**src/rtl/arb_requester.sv**
```systemverilog
// Purpose: requester agent for one round-robin arbiter port; queues words, requests the bus, sends one word per grant.
// Latency: a push gives Req on the next cycle; a Grant in cycle k puts the word on the bus in cycle k+1.
// Backpressure: full is high at DEPTH words and a push while full is dropped. Optional macro ARB_REQ_SPURIOUS_CHK_EN adds spurious_grant.
module arb_requester #(
    parameter int DATA_W  = 8,
    parameter int DEPTH   = 4,
    parameter int TIMEOUT = 8
) (
    input  logic                       clk,
    input  logic                       rst_n,
    input  logic                       push,
    input  logic [DATA_W-1:0]          push_data,
    output logic                       full,
    output logic [$clog2(DEPTH):0]     count,
    output logic                       Req,
    input  logic                       Grant,
    output logic                       bus_valid,
    output logic [DATA_W-1:0]          bus_data,
`ifdef ARB_REQ_SPURIOUS_CHK_EN
    output logic                       spurious_grant,
`endif
    output logic                       timeout_err
);

    localparam int AW = $clog2(DEPTH);
    localparam int CW = AW + 1;
    localparam logic [7:0] TMO = 8'(TIMEOUT);

    typedef enum logic [1:0] {IDLE, REQ, XFER} state_t;

    state_t              state, state_nxt;
    logic [DATA_W-1:0]   mem [DEPTH];
    logic [AW-1:0]       wr_ptr, rd_ptr;
    logic [CW-1:0]       cnt, cnt_nxt;
    logic [7:0]          wait_cnt;
    logic                push_ok, pop;

    // A push is taken only when there is room before this cycle's pop; the XFER cycle always pops the head.
    assign full    = (cnt == CW'(DEPTH));
    assign count   = cnt;
    assign push_ok = push & ~full;
    assign pop     = (state == XFER);
    assign cnt_nxt = cnt + {{AW{1'b0}}, push_ok} - {{AW{1'b0}}, pop};

    // Next state: request while words are pending, one transfer cycle per grant.
    always_comb begin
        state_nxt = state;
        case (state)
            IDLE: if (cnt != '0 || push_ok) state_nxt = REQ;
            REQ:  if (Grant) state_nxt = XFER;
            XFER: state_nxt = (cnt_nxt != '0) ? REQ : IDLE;
            default: state_nxt = IDLE;
        endcase
    end

    // State register and FIFO pointers/occupancy; reset discards all queued words.
    always_ff @(posedge clk or negedge rst_n) begin
        if (!rst_n) begin
            state  <= IDLE;
            wr_ptr <= '0;
            rd_ptr <= '0;
            cnt    <= '0;
        end else begin
            state <= state_nxt;
            cnt   <= cnt_nxt;
            if (push_ok) wr_ptr <= wr_ptr + AW'(1);
            if (pop)     rd_ptr <= rd_ptr + AW'(1);
        end
    end

    // FIFO storage needs no reset: the pointers define what is valid.
    always_ff @(posedge clk) begin
        if (push_ok) mem[wr_ptr] <= push_data;
    end

    // Registered bus-side outputs follow the state being entered; the head word is captured on entry to XFER.
    always_ff @(posedge clk or negedge rst_n) begin
        if (!rst_n) begin
            Req       <= 1'b0;
            bus_valid <= 1'b0;
            bus_data  <= '0;
        end else begin
            Req       <= (state_nxt == REQ);
            bus_valid <= (state_nxt == XFER);
            if (state_nxt == XFER) bus_data <= mem[rd_ptr];
        end
    end

    // Starvation watch: count grant-less REQ cycles, saturate at TIMEOUT, latch the error when it is reached.
    always_ff @(posedge clk or negedge rst_n) begin
        if (!rst_n) begin
            wait_cnt    <= '0;
            timeout_err <= 1'b0;
        end else if (state != REQ) begin
            if (state_nxt == REQ) wait_cnt <= '0;
        end else if (Grant) begin
            wait_cnt <= '0;
        end else if (wait_cnt != TMO) begin
            wait_cnt <= wait_cnt + 8'd1;
            if (wait_cnt + 8'd1 == TMO) timeout_err <= 1'b1;
        end
    end

`ifdef ARB_REQ_SPURIOUS_CHK_EN
    // Sticky flag for a grant arriving when no request is outstanding.
    always_ff @(posedge clk or negedge rst_n) begin
        if (!rst_n)                     spurious_grant <= 1'b0;
        else if (Grant && state != REQ) spurious_grant <= 1'b1;
    end
`endif

endmodule
```
**config.mk**
```make
export PLATFORM = ihp-sg13g2
export DESIGN_NAME = arb_requester
export DESIGN_NICKNAME = d
export VERILOG_FILES = /design/src/rtl/arb_requester.sv
export SDC_FILE = /design/constraint.sdc
export NUM_CORES = 1
export LEC_CHECK = 0
export BUFFER_PORTS_ARGS = -buffer_cell sg13g2_buf_2
export CAP_MARGIN = 15
export CELL_PAD_IN_SITES_DETAIL_PLACEMENT = 0
export CELL_PAD_IN_SITES_GLOBAL_PLACEMENT = 1
export CORE_MARGIN = 20
export CORE_UTILIZATION = 49
export CTS_BUF_LIST = sg13g2_buf_8 sg13g2_buf_16
export CTS_CLUSTER_SIZE = 6
export DETAILED_ROUTE_END_ITERATION = 6
export GPL_TIMING_DRIVEN = 0
export PLACE_DENSITY_LB_ADDON = 0.12
export SLEW_MARGIN = 20
export SYNTH_ARGS = -nofsm -noshare
export SYNTH_HDL_FRONTEND = slang
export SYNTH_SLANG_ARGS = --single-unit
export TNS_END_PERCENT = 50
```
**constraint.sdc**
```tcl
create_clock -name clk -period 1.35 [get_ports clk]
set_input_delay 0.27 -clock clk [delete_from_list [all_inputs] [get_ports clk]]
set_output_delay 0.27 -clock clk [all_outputs]
set_load 0.005 [all_outputs]
```
# Word level (Yosys, flattened, before mapping)
# Memories as Yosys holds them, arrays and structs flattened. A register that Yosys moved wholly into a read port is not among the register bits.
# Index checks and enable logic that the tools add are counted.
totals:
  register_bits: 20
  out_inout_bits: 15
  wordCells: 45
  mem_count: 1
  ram_bits: 32
mem_list:
  columns: ["memory", "words", "word_bits", "rd", "rd_ports_with_merged_regs", "write_ports", "line", "source"]
  rows:
  - ["mem", 4, 8, 1, 1, 1, "32", "logic [DATA_W-1:0] mem [DEPTH];"]
classes:
  n_reduce_logical: 8
  muxes: 10
  addsub: 5
  n_eq_ne: 9
  n_bitwise: 4
ops:
  columns: ["op", "count"]
  rows:
  - ["$mux W8", 4]
  - ["$reduce_bool A3 Y1", 3]
  - ["$add A8 B1 Y8 const B", 1]
  - ["$eq A8 B4 Y1 const B", 1]
  - ["$ne A8 B4 Y1 const B", 1]
  - ["$pmux W2 S3", 1]
  - ["$add A2 B1 Y2 const B", 2]
  - ["$eq A2 B1 Y1 const B", 2]
  - ["$eq A2 B2 Y1 const B", 2]
  - ["$mux W2", 2]
  - ["$reduce_and A4 Y1", 1]
  - ["$add A3 B1 Y3", 1]
  - ["$eq A3 B3 Y1 const B", 1]
  - ["$mux W1", 3]
  - ["$not A1 Y1", 3]
  - ["$sub A3 B1 Y3", 1]
  - ["$logic_not A2 Y1", 1]
  - ["$ne A2 B1 Y1 const B", 1]
  - ["$ne A2 B2 Y1 const B", 1]
  - ["$reduce_and A2 Y1", 1]
  - ["$and A1 B1 Y1", 1]
  - ["$logic_not A1 Y1", 1]
  - ["$logic_or A1 B1 Y1", 1]

# Longest topological paths before layout
# Gate-level depths: netlist (run 1).
logic_depth:
  word_depth: 11
  depth_mapped: 6
  depth_no_buf: 5

# Least setup slack after synthesis (run 1)
# OpenSTA, ideal clock, no wires.
synth_timing:
  path_type: "register -> register"
  startpoint: "reg cnt[0] (netlist: count[0])"
  endpoint: "mem mem[0][0]"
  n_path_buf: 0
  setup_time_ns: 0.122
  arrival_time_ns: 0.963
  setup_slack_ns: 0.265
  required_time_ns: 1.228
  path_stages_with_launch: 6
  cell_sequence: "dfrbpq_1 -> nor2_2 -> and2_2 -> nand2b_2 -> nor3_2 -> mux2_1"
synth_via:
  elab_chain_cells: 5
synth_rtl:
  columns: ["element", "line", "source"]
  rows:
  - ["start: declaration", "34", "logic [CW-1:0] cnt, cnt_nxt;"]
  - ["start signal: assignment", "65", "cnt <= cnt_nxt;"]
  - ["$eq A3 B3 Y1", "39", "assign full = (cnt == CW'(DEPTH));"]
  - ["net full", "13", "output logic full,"]
  - ["$not A1 Y1", "41", "assign push_ok = push & ~full;"]
  - ["$and A1 B1 Y1", "41", null]
  - ["$mux W1", "73", "if (push_ok) mem[wr_ptr] <= push_data;"]
  - ["$mux W1 (not written as such)", "73", null]
  - ["end: declaration", "32", null]
# The timed path passes the listed nets, and every way through them passes these cells.

==> results of run 1 <==
state kept, by name (all words and copies together) (netlist names):
register,cells
count,3
bus_data,8
rd_ptr,2
timeout_err,1
bus_valid,1
mem,32
wr_ptr,2
wait_cnt,8
state,1
Yosys cell counts (all sizes together):
master,number
nand4,1
nor3,1
a21oi,7
or2,3
nand3b,3
o21ai,9
buf,6
xor2,2
a21o,1
mux2,41
mux4,8
nor2b,4
tiehi,1
nand2,10
dfrbpq,58
xnor2,6
and4,1
and2,3
nand3,7
inv,7
nand2b,4
nor4,2
nor2,12
a22oi,3
through the flow:
| step | utilization, % | TNS, ps | area, µm² | instances | power [mW] |
|---|---|---|---|---|---|
| 4_1_cts | 65.5 | 0 | 6090 | 288 | 7.85 |
| 6_report | 65.5 | 0 | 6090 | 288 | 7.77 |
| 3_5_place_dp | 56.8 | -39.6 | 5280 | 264 | 5.37 |
| 5_1_grt | 65.5 | 0 | 6090 | 288 | 8.11 |
| 3_3_place_gp | 56.3 | 0 | 5230 | 257 | 5.31 |
| 2_1_floorplan | - | 0 | 5000 | 231 | 4.87 |
path summary, 6_finish.rpt:
kind,end,from,cells after the start,slack (ps)
worst max-delay path,bus_data[5],rd_ptr[0],4,170
min in group asynchronous,wait_cnt[7],rst_n,2,310
worst min-delay path,mem[3][4],push_data[4],2,200
worst max register to register,bus_data[5],rd_ptr[0],4,170
max in group asynchronous,timeout_err,rst_n,4,460
worst min register to register,timeout_err,timeout_err,2,280
worst reg2reg max path, stage by stage, from the launching register on:
cell	delay (ps)
dfrbpq_1	170
buf_2	110
buf_1	340
mux4_1	320
mux2_1	120
final cells by class:
| cell class | instances | area (µm²) | share of cell area, % |
|---|---|---|---|
| clock inverter | 6 | 32.7 | 0.537 |
| clock buffer | 17 | 749 | 12.3 |
| timing repair buffer | 34 | 310 | 5.10 |
| inverter | 7 | 38.1 | 0.626 |
| multi-input combinational | 128 | 1830 | 30.1 |
| tie | 32 | 232 | 3.82 |
| buffer | 6 | 52.6 | 0.864 |
| sequential | 58 | 2840 | 46.7 |
cells by family after synthesis:
group	share of synthesized area, %
AOI/OAI and AO/OA	4.11
xor gates and xnor gates	2.43
buffers and inverters	1.90
DFF	59.6
muxes	22.0
other	0.152
and+or+nand+nor	9.85
power by group through the flow:
stage	combinational (mW)	sequential (mW)	clock (mW)
floorplan	1.24	3.63	0
global placement	1.60	3.71	0
detailed placement	1.65	3.72	0
CTS	1.69	3.71	2.45
global route	1.81	3.77	2.53
finish	1.65	3.70	2.43
what timing repair did:
item | in CTS | in global routing
setup buffers | 1 | 0
setup endpoints to repair | 8 | 0
endpoints found under the hold margin | 0 | 0
layout by cell type, fill, tap and decap left out, types with 6 or more instances in the layout:
master and n:
mux2_1 41, buf_16 16, buf_1 11, nand2_1 9, nor2_1 11, tiehi 32
buf_2 27, xnor2_1 6, inv_1 13, o21ai_1 9, dfrbpq_1 58, mux4_1 8
a21oi_1 6, nand3_1 7
per-layer routing:
metal | global-route usage [%] | vias to the layer above | wire length, µm
Metal1 | - | 912 | -
Metal2 | 15.2 | 748 | 4130
Metal3 | 9.06 | 23 | 3340
Metal4 | 0.169 | 0 | 123
Metal5 | 0 | - | 0
==> flow_metrics.py, run 1 <==
metrics = {
    "run_status": {
        "outcome": "finished, violations left",
        "violations": "max-fanout violations",
    },
    "sta": {
        "drv_fanout": 1,
        "hold_ws_ps": 197,
        "setup_viol": 0,
        "fin_crit_sh_pct": 87.4,
        "min_period_ps": 1180,
        "clock.fmax_ghz": 0.848,
        "rsz0062_at_grt": "no",
        "slew_viol_final": 0,
        "tightest_slew_ps": 388,
        "hold_viol_final": 0,
        "fin_worst_skew_ps": 4.41,
        "relSlewSlack_pct": 84.5,
        "setup_ws_ps": 171,
    },
    "routing": {
        "vias": 1683,
        "drc": 0,
        "wl_um": 7590,
        "antenna_left": 0,
        "vias_per_cell": 5.84,
        "routedWlPerCell_um": 26.4,
        "dr.pass1.iters": 4,
        "initialDrtViolationCount": 73,
    },
    "synth": {
        "synth.cell_area_um2": 4770,
        "synth_top_area_share_pct": 59.6,
        "synthDistinctLibCells": 32,
        "synth_area_leaders": "dfrbpq_1 60%, mux2_1 16%, mux4_1 6.4%, xnor2_1 1.8%, o21ai_1 1.7%",
        "ys_warn_count": 1,
        "synth_top_cell_by_area": "dfrbpq_1",
        "ys_ff_latch": 58,
        "ys_seq_area_share_pct": 59.6,
        "syn_inst": 200,
        "synth.avg_cell_area_um2": 23.9,
    },
    "clock_tree": {
        "clock_latency_ps": 290,
        "clkTransAtPathRegs_ps": 30,
        "cts_buffer_depth": 2,
        "cts_tree": "built",
        "numCtsBuffers": 17,
        "cts.repair.resized": 0,
        "htree_num_levels": 4,
        "cts_hold_buf": 0,
        "cts_root_buf": "buf_8",
        "clock-sinks": 58,
    },
    "floorplanning": {
        "rows": 25,
        "taps": 0,
        "die-area_um2": 19200,
        "fp.dieH_um": 139,
        "io_pins": 27,
        "dieWidth_um": 139,
        "core_area_um2": 9300,
        "initial_utilization_pct": 51.3,
    },
    "pwr": {
        "power.share.sequential_pct": 47.6,
        "switching_share_pct": 20.1,
        "ir_worst_vdd_v": 0.00705,
        "leakage_nw": 254,
        "p_comb_share_pct": 21.2,
        "intPower_mw": 6.21,
        "power.switching_mw": 1.56,
        "clkPwrFrac_pct": 31.2,
        "p_per_area_nw_per_um2": 1280,
    },
    "critical_path": {
        "cp.required_ps": 1520,
        "cp_slowest_cell": "buf_1",
        "endpoint_kind": "flip-flop",
        "start_kind": "flip-flop",
        "path_cells": "buf_2, buf_1, mux4_1, mux2_1",
        "critPathKind": "reg -> reg",
        "path_buf_inv": 2,
        "crit_fanout": 8,
        "crit_arrival_ps": 1350,
        "cpPeakStageDelay_ps": 340,
        "critPathTopFamily": "buffers and inverters",
    },
    "global_route": {
        "grt_max_degree": 17,
        "antenna_found_initial": 0,
        "grt_usage_pct": 5.91,
        "grt_overflow_total": 0,
        "grt_first_pass_wirelength_um": 12100,
        "grt_pass1_vias": 1804,
    },
    "flow_run": {
        "drv_cap": 0,
    },
    "place": {
        "place_worst_setup_slack_ps": -9.30,
        "gp_congestion": 0.478,
        "hpwl_um": 5110,
        "io_buffers": 26,
    },
    "finish": {
        "syn2layout_area_growth_pct": 27.6,
        "antenna_cells": 0,
        "fill_cells": 425,
        "fin_nets": 296,
        "drive_gt1_share_pct": 18.4,
    },
    "worst_hold_path": {
        "hp-class": "in -> reg",
    },
}
(Power assumes the default switching activity.)
==> run 2: changes to the inputs <==
--- a/config.mk
+++ b/config.mk
@@ -5,13 +5,15 @@
 export SDC_FILE = /design/constraint.sdc
 export NUM_CORES = 1
 export LEC_CHECK = 0
+export ABC_AREA = 1
 export BUFFER_PORTS_ARGS = -buffer_cell sg13g2_buf_2
 export CAP_MARGIN = 15
 export CELL_PAD_IN_SITES_DETAIL_PLACEMENT = 0
 export CELL_PAD_IN_SITES_GLOBAL_PLACEMENT = 1
 export CORE_MARGIN = 20
-export CORE_UTILIZATION = 49
+export CORE_UTILIZATION = 46
 export CTS_BUF_LIST = sg13g2_buf_8 sg13g2_buf_16
+export CTS_CLUSTER_DIAMETER = 60
 export CTS_CLUSTER_SIZE = 6
 export DETAILED_ROUTE_END_ITERATION = 6
 export GPL_TIMING_DRIVEN = 0
==> run 2 against run 1 <==
Net effect:
- the run ends with max-fanout violations, negative setup slack unresolved
- clock skew is 0.83 ps higher
- combinational power is 20% higher
- cell area is 8.4% higher
- cell count is 50% higher
- routed wire length is 20% higher
- area after synthesis is 3.8% higher
- sequential power is 4% lower
- register-to-register slack worse by 240 ps
- sequential cell count stayed put
- critical path depth is 9 higher
- first-iteration DRC count is 56% higher
- total power is 2.5% higher
- critical path type unchanged
- critical endpoint is now count[1]
- largest cell class unchanged
==> flow_metrics.py, run 2 <==
metrics = {
    "run_status": {
        "outcome": "finished, violations left",
        "violations": "max-fanout violations, negative setup slack",
    },
    "place": {
        "place_worst_setup_slack_ps": -172,
        "placed_cell_area_um2": 5510,
        "io_buffers": 26,
        "placed_cells": 376,
        "hpwl_um": 6360,
        "gp_congestion": 0.474,
    },
    "floorplanning": {
        "taps": 0,
        "fp.dieH_um": 144,
        "io_pins": 27,
        "core_area_um2": 10100,
        "dieWidth_um": 144,
        "rows": 26,
        "die-area_um2": 20700,
        "initial_utilization_pct": 48.8,
    },
    "finish": {
        "seqCellArea_um2": 2850,
        "syn2layout_area_growth_pct": 33.3,
        "fin_nets": 439,
        "drive_gt1_share_pct": 18.3,
        "reg_top3": "mem (32), bus_data (8), wait_cnt (8)",
        "largest_reg_flops": 32,
        "layout.cells.non_filler": 431,
        "final_common_cell": "o21ai_1",
        "fill_cells": 501,
        "final_util_pct": 65.0,
        "largest-register": "mem",
        "layout_common_cells": "59 x o21ai_1, 54 x dfrbpq_1, 52 x nand2_1, 49 x buf_1, 41 x inv_1",
        "multi_input_area_um2": 1830,
        "antenna_cells": 0,
        "design_area_um2": 6600,
    },
    "sta": {
        "rsz0062_at_grt": "yes",
        "setup_viol": 9,
        "relSlewSlack_pct": 90.5,
        "fin_crit_sh_pct": 105,
        "tightest_slew_ps": 238,
        "min_period_ps": 1420,
        "fin_worst_skew_ps": 5.24,
        "hold_viol_final": 0,
        "clock.fmax_ghz": 0.702,
        "hold_ws_ps": 225,
        "drv_fanout": 1,
        "finalSetupTns_ps": -398,
        "setup_ws_ps": -74.2,
        "slew_viol_final": 0,
    },
    "global_route": {
        "grt_usage_pct": 6.35,
        "antenna_found_initial": 0,
        "grt_overflow_total": 0,
        "grt_max_degree": 17,
        "grt_first_pass_wirelength_um": 14000,
        "grt_pass1_vias": 2312,
    },
    "synth": {
        "synth.cell_area_um2": 4950,
        "ys_top_cells_by_count": "59 x o21ai_1, 58 x dfrbpq_1, 57 x nand2_1, 36 x inv_1, 16 x nor2_1",
        "synthFlopType": "dfrbpq_1",
        "synth_xor_xnor_area_share_pct": 2.05,
        "synthMuxAreaShare_pct": 2.93,
        "synth_comb_area_leader": "simple AND/OR/NAND/NOR gates",
        "synth-simple-area-share_pct": 18.2,
        "ys_ff_latch": 58,
        "synth.avg_cell_area_um2": 16.2,
        "synth_area_leaders": "dfrbpq_1 57%, o21ai_1 11%, nand2_1 8.4%, inv_1 4.0%, mux2_1 2.9%",
        "syn_inst": 305,
        "synth_top_area_share_pct": 57.4,
        "ys_warn_count": 1,
        "synth_top_cell_by_area": "dfrbpq_1",
        "synth_compound_area_share_pct": 13.2,
        "synthDistinctLibCells": 24,
        "ys_seq_area_share_pct": 57.4,
        "yosysMostFrequentCell": "o21ai_1",
    },
    "routing": {
        "dr.pass1.iters": 4,
        "initialDrtViolationCount": 114,
        "wl_um": 9090,
        "routedWlPerCell_um": 21.1,
        "drc": 0,
        "vias_per_cell": 5.34,
        "antenna_left": 0,
        "vias": 2300,
    },
    "critical_path": {
        "path_cells": "nor2_2, nand2_2, nand2_2, nand2_2, xnor2_1, xor2_1, buf_1, buf_1, buf_1, buf_1, buf_1, buf_1, buf_1",
        "crit_fanout": 3,
        "cp.required_ps": 1520,
        "crit_arrival_ps": 1590,
        "path_buf_inv": 7,
        "cp_slowest_cell": "xor2_1",
        "critPathTopFamily": "buffers and inverters",
        "cpPeakStageDelay_ps": 200,
        "crit_top_cell": "buf_1",
        "endpoint_kind": "flip-flop",
        "critPathKind": "reg -> reg",
        "start_kind": "flip-flop",
    },
    "clock_tree": {
        "clock_latency_ps": 290,
        "cts_root_buf": "buf_8",
        "cts_buffer_depth": 2,
        "cts_tree": "built",
        "cts_hold_buf": 0,
        "htree_num_levels": 4,
        "clkTransAtPathRegs_ps": 30,
        "clock-sinks": 58,
        "numCtsBuffers": 17,
    },
    "flow_run": {
        "drv_cap": 0,
    },
    "pwr": {
        "power_mw": 7.97,
        "leakage_nw": 268,
        "ir_worst_vdd_v": 0.0138,
        "p_per_area_nw_per_um2": 1210,
    },
    "worst_hold_path": {
        "hp-class": "in -> reg",
    },
}
==> run 2: cell types whose count changed after synthesis, sizes merged, moves of 3 or more <==
cell / delta
a21oi: +4
buf: +7
o21ai: +50
mux4: -8
mux2: -33
and2: -3
nor2: +7
inv: +30
or2: -3
a22oi: -3
nand3: +6
nand2: +55
==> run 2: cells by family (layout without fill, tap and decap cells) <==
| group | count (synthesis) | after routing |
|---|---|---|
| XOR/XNOR | 7 | 7 |
| other | 1 | 32 |
| AND/OR/NAND/NOR | 110 | 110 |
| multiplexers | 8 | 8 |
| flip-flops | 58 | 58 |
| AO/OA/AOI/OAI | 71 | 71 |
| buffers and inverters | 50 | 145 |
==> run 2: metal layers <==
metal / wire, µm / track usage (%) / vias up
Metal5: 0 / 0 / -
Metal4: 188 / 0 / 0
Metal3: 3930 / 10.2 / 40
Metal2: 4970 / 15.8 / 1015
Metal1: - / - / 1245
==> run 2: timing repair <==
action,4_1_cts,5_1_grt
endpoints found under the setup margin,19,33
gates resized for setup,9,14
gates cloned,0,0
pin swaps,7,11
setup buffers,17,17
==> run 2: final timing paths <==
kind,startpoint,end,slack (ps),cells past startpoint
min in group asynchronous,rst_n,wait_cnt[7],460,3
max reg2reg,count[1],count[1],-70,13
max,count[1],count[1],-70,13
max in group asynchronous,rst_n,wr_ptr[1],750,3
min reg2reg,timeout_err,timeout_err,280,1
min,push_data[1],mem[3][1],230,3
==> run 2: worst min-delay path: stages <==
cell and delay, ps:
buf_2 60, inv_1 80, o21ai_1 80
==> run 2: area by class of cell <==
cell class,instances,share of cell area (%)
sequential,58,43.2
timing repair buffer,74,9.35
inverter,37,3.16
multi-input combinational,196,27.7
clock inverter,6,0.495
clock buffer,17,11.4
buffer,11,1.24
tie,32,3.52
==> run 2: report_power, final <==
part	total, mW	internal (mW)	switching, mW
Sequential	3.56	3.32	0.242
Combinational	1.98	0.873	1.11
Clock	2.43	1.78	0.649
Total	7.97	5.97	2.00
==> run 3: changes to the inputs <==
--- a/config.mk
+++ b/config.mk
@@ -10,7 +10,6 @@
 export CAP_MARGIN = 15
 export CELL_PAD_IN_SITES_DETAIL_PLACEMENT = 0
 export CELL_PAD_IN_SITES_GLOBAL_PLACEMENT = 1
-export CORE_MARGIN = 20
 export CORE_UTILIZATION = 46
 export CTS_BUF_LIST = sg13g2_buf_8 sg13g2_buf_16
 export CTS_CLUSTER_DIAMETER = 60
==> run 3 against run 2 <==
Net effect:
- the flow still finishes with violations (max-fanout violations, negative setup slack)
- non-clock buffer count down 2
- die area down 6.8%
- sequential cell count unchanged
- fmax rose by 0.99%
- cell count shrank 0.46%
- via count about the same
- register-to-register slack hardly changed
- highest routed layer unchanged
==> flow_metrics.py, run 3 (synthesized netlist as in run 2, its figures left out) <==
metrics = {
    "critical_path": {
        "rr_endpoint": "wait_cnt[1]",
        "timing.reg2reg.setup_slack_ps": -60,
        "path_depth": 14,
        "path_buf_inv": 0,
        "crit_fanout": 8,
        "start_kind": "flip-flop",
        "endpoint_kind": "flip-flop",
        "reg2reg_depth": 14,
        "crit_top_cell": "nand2_2",
        "reg2reg_from": "count[1]",
        "cpPeakStageDelay_ps": 180,
        "critPathTopFamily": "simple AND/OR/NAND/NOR gates",
        "path_cells": "nor2_2, nand2_2, nand2_2, nand2_2, xnor2_1, nand2_2, nand3_1, nand2_2, nand2_2, nand2_2, nand3_1, nand2_2, nand2_1, nand2_1",
        "critPathLaunch": "count[1]",
        "crit_path_end": "wait_cnt[1]",
        "critPathKind": "reg -> reg",
        "cp.required_ps": 1520,
        "crit_arrival_ps": 1580,
        "cp_slowest_cell": "dfrbpq_2",
    },
    "sta": {
        "relSlewSlack_pct": 91.0,
        "rsz0062_at_grt": "yes",
        "hold_ws_ps": 224,
        "tightest_slew_ps": 227,
        "clock.fmax_ghz": 0.709,
        "drv_fanout": 1,
        "setup_ws_ps": -60.3,
        "fin_crit_sh_pct": 104,
        "slew_viol_final": 0,
        "fin_worst_skew_ps": 5.47,
        "setup_viol": 8,
        "hold_viol_final": 0,
        "min_period_ps": 1410,
    },
    "routing": {
        "vias_per_cell": 5.37,
        "drt-metal2-wl_um": 4530,
        "vias": 2302,
        "antenna_left": 0,
        "wl_metal4_um": 410,
        "initialDrtViolationCount": 107,
        "dr.pass1.iters": 4,
        "routed-wl-metal3_um": 3840,
        "drc": 0,
        "wl_um": 8770,
        "routedWlPerCell_um": 20.4,
    },
    "run_status": {
        "violations": "max-fanout violations, negative setup slack",
        "outcome": "finished, violations left",
    },
    "clock_tree": {
        "cts_buffer_depth": 2,
        "clkTransAtPathRegs_ps": 30,
        "cts_tree": "built",
        "cts_root_buf": "buf_8",
        "numCtsBuffers": 17,
        "clock-sinks": 58,
        "clock_latency_ps": 290,
        "htree_num_levels": 4,
    },
    "finish": {
        "fin_nets": 437,
        "design_area_um2": 6570,
        "largest_reg_flops": 32,
        "final_util_pct": 62.4,
        "reg_top3": "mem (32), bus_data (8), wait_cnt (8)",
        "final_common_cell": "o21ai_1",
        "layout_common_cells": "59 x o21ai_1, 56 x dfrbpq_1, 53 x nand2_1, 46 x buf_1, 41 x inv_1",
        "drive_gt1_share_pct": 17.7,
        "largest-register": "mem",
        "fill_cells": 571,
        "antenna_cells": 0,
        "syn2layout_area_growth_pct": 32.8,
    },
    "global_route": {
        "grt_pass1_vias": 2357,
        "grt_overflow_total": 0,
        "grt_max_degree": 17,
        "antenna_found_initial": 0,
        "grt_usage_pct": 6.76,
        "grt_first_pass_wirelength_um": 14100,
    },
    "floorplanning": {
        "rows": 27,
        "die-area_um2": 19200,
        "io_pins": 27,
        "initial_utilization_pct": 47.0,
        "dieWidth_um": 139,
        "taps": 0,
        "core_area_um2": 10500,
        "fp.dieH_um": 139,
    },
    "flow_run": {
        "drv_cap": 0,
    },
    "place": {
        "io_buffers": 26,
        "hpwl_um": 6160,
        "place_worst_setup_slack_ps": -158,
        "gp_congestion": 0.454,
        "placed_cell_area_um2": 5510,
    },
    "pwr": {
        "ir_worst_vdd_v": 0.0146,
        "p_per_area_nw_per_um2": 1200,
        "leakage_nw": 289,
    },
    "worst_hold_path": {
        "hp-class": "in -> reg",
    },
}
[run 3: changes by cell type in the layout (fill, tap and decap cells not counted)]
cell      before  now
nor2b_1        1    2
buf_1         49   46
nand2_1       52   53
nor2b_2        1    0
dfrbpq_2       4    2
dfrbpq_1      54   56
nand2_2       13   12
buf_2         33   34
[run 3: worst min path at each step]
stage                       startpoint          end  slack [ps]  cells after the start
after floorplan            wait_cnt[7]  wait_cnt[7]         270                      2
final                     push_data[5]    mem[0][5]         220                      3
after CTS                 push_data[5]    mem[3][5]         210                      3
after global placement     timeout_err  timeout_err         270                      1
after detailed placement   timeout_err  timeout_err         280                      1
after global routing      push_data[5]    mem[3][5]         210                      3
[run 3: tightest hold or removal path, cell delays in order]
cell and delay (ps):
buf_2 60, inv_1 70, o21ai_1 70
[run 3: timing repair]
action | CTS | global route
pin swaps | 7 | 9
hold buffers | 0 | 0
setup buffers | 28 | 15
gates resized for setup | 5 | 13
endpoints found under the setup margin | 27 | 42
[run 3: layer usage]
| metal | global-route usage, % | part of all wire, % | vias to the layer above |
|---|---|---|---|
| Metal1 | - | - | 1239 |
| Metal2 | 17.5 | 52 | 1011 |
| Metal3 | 10.5 | 44 | 52 |
| Metal4 | 0 | 4.7 | 0 |
| Metal5 | 0 | 0 | - |
[run 3: layout make-up]
cell class / count / area (µm²) / area share (%)
flip-flops and latches: 58 / 2840 / 43.3
multi-input cells: 196 / 1820 / 27.7
clock buffers: 17 / 749 / 11.4
repair buffers: 74 / 621 / 9.44
tie cells: 32 / 232 / 3.53
inverters: 37 / 209 / 3.17
plain buffers: 9 / 65.3 / 0.994
clock inverters: 6 / 32.7 / 0.497
[run 3: report_power, final]
group	switching (mW)	internal [mW]	total [mW]
Combinational	1.08	0.828	1.90
Sequential	0.231	3.31	3.54
Clock	0.643	1.78	2.42
Total	1.95	5.92	7.87
[run 3: through the flow]
stage	TNS [ps]	total power, mW	cells
2_1_floorplan	0	4.63	336
3_3_place_gp	-1040	5.13	362
3_5_place_dp	-2170	5.22	376
4_1_cts	-281	7.87	427
5_1_grt	-1550	8.30	429
6_report	-444	7.87	429
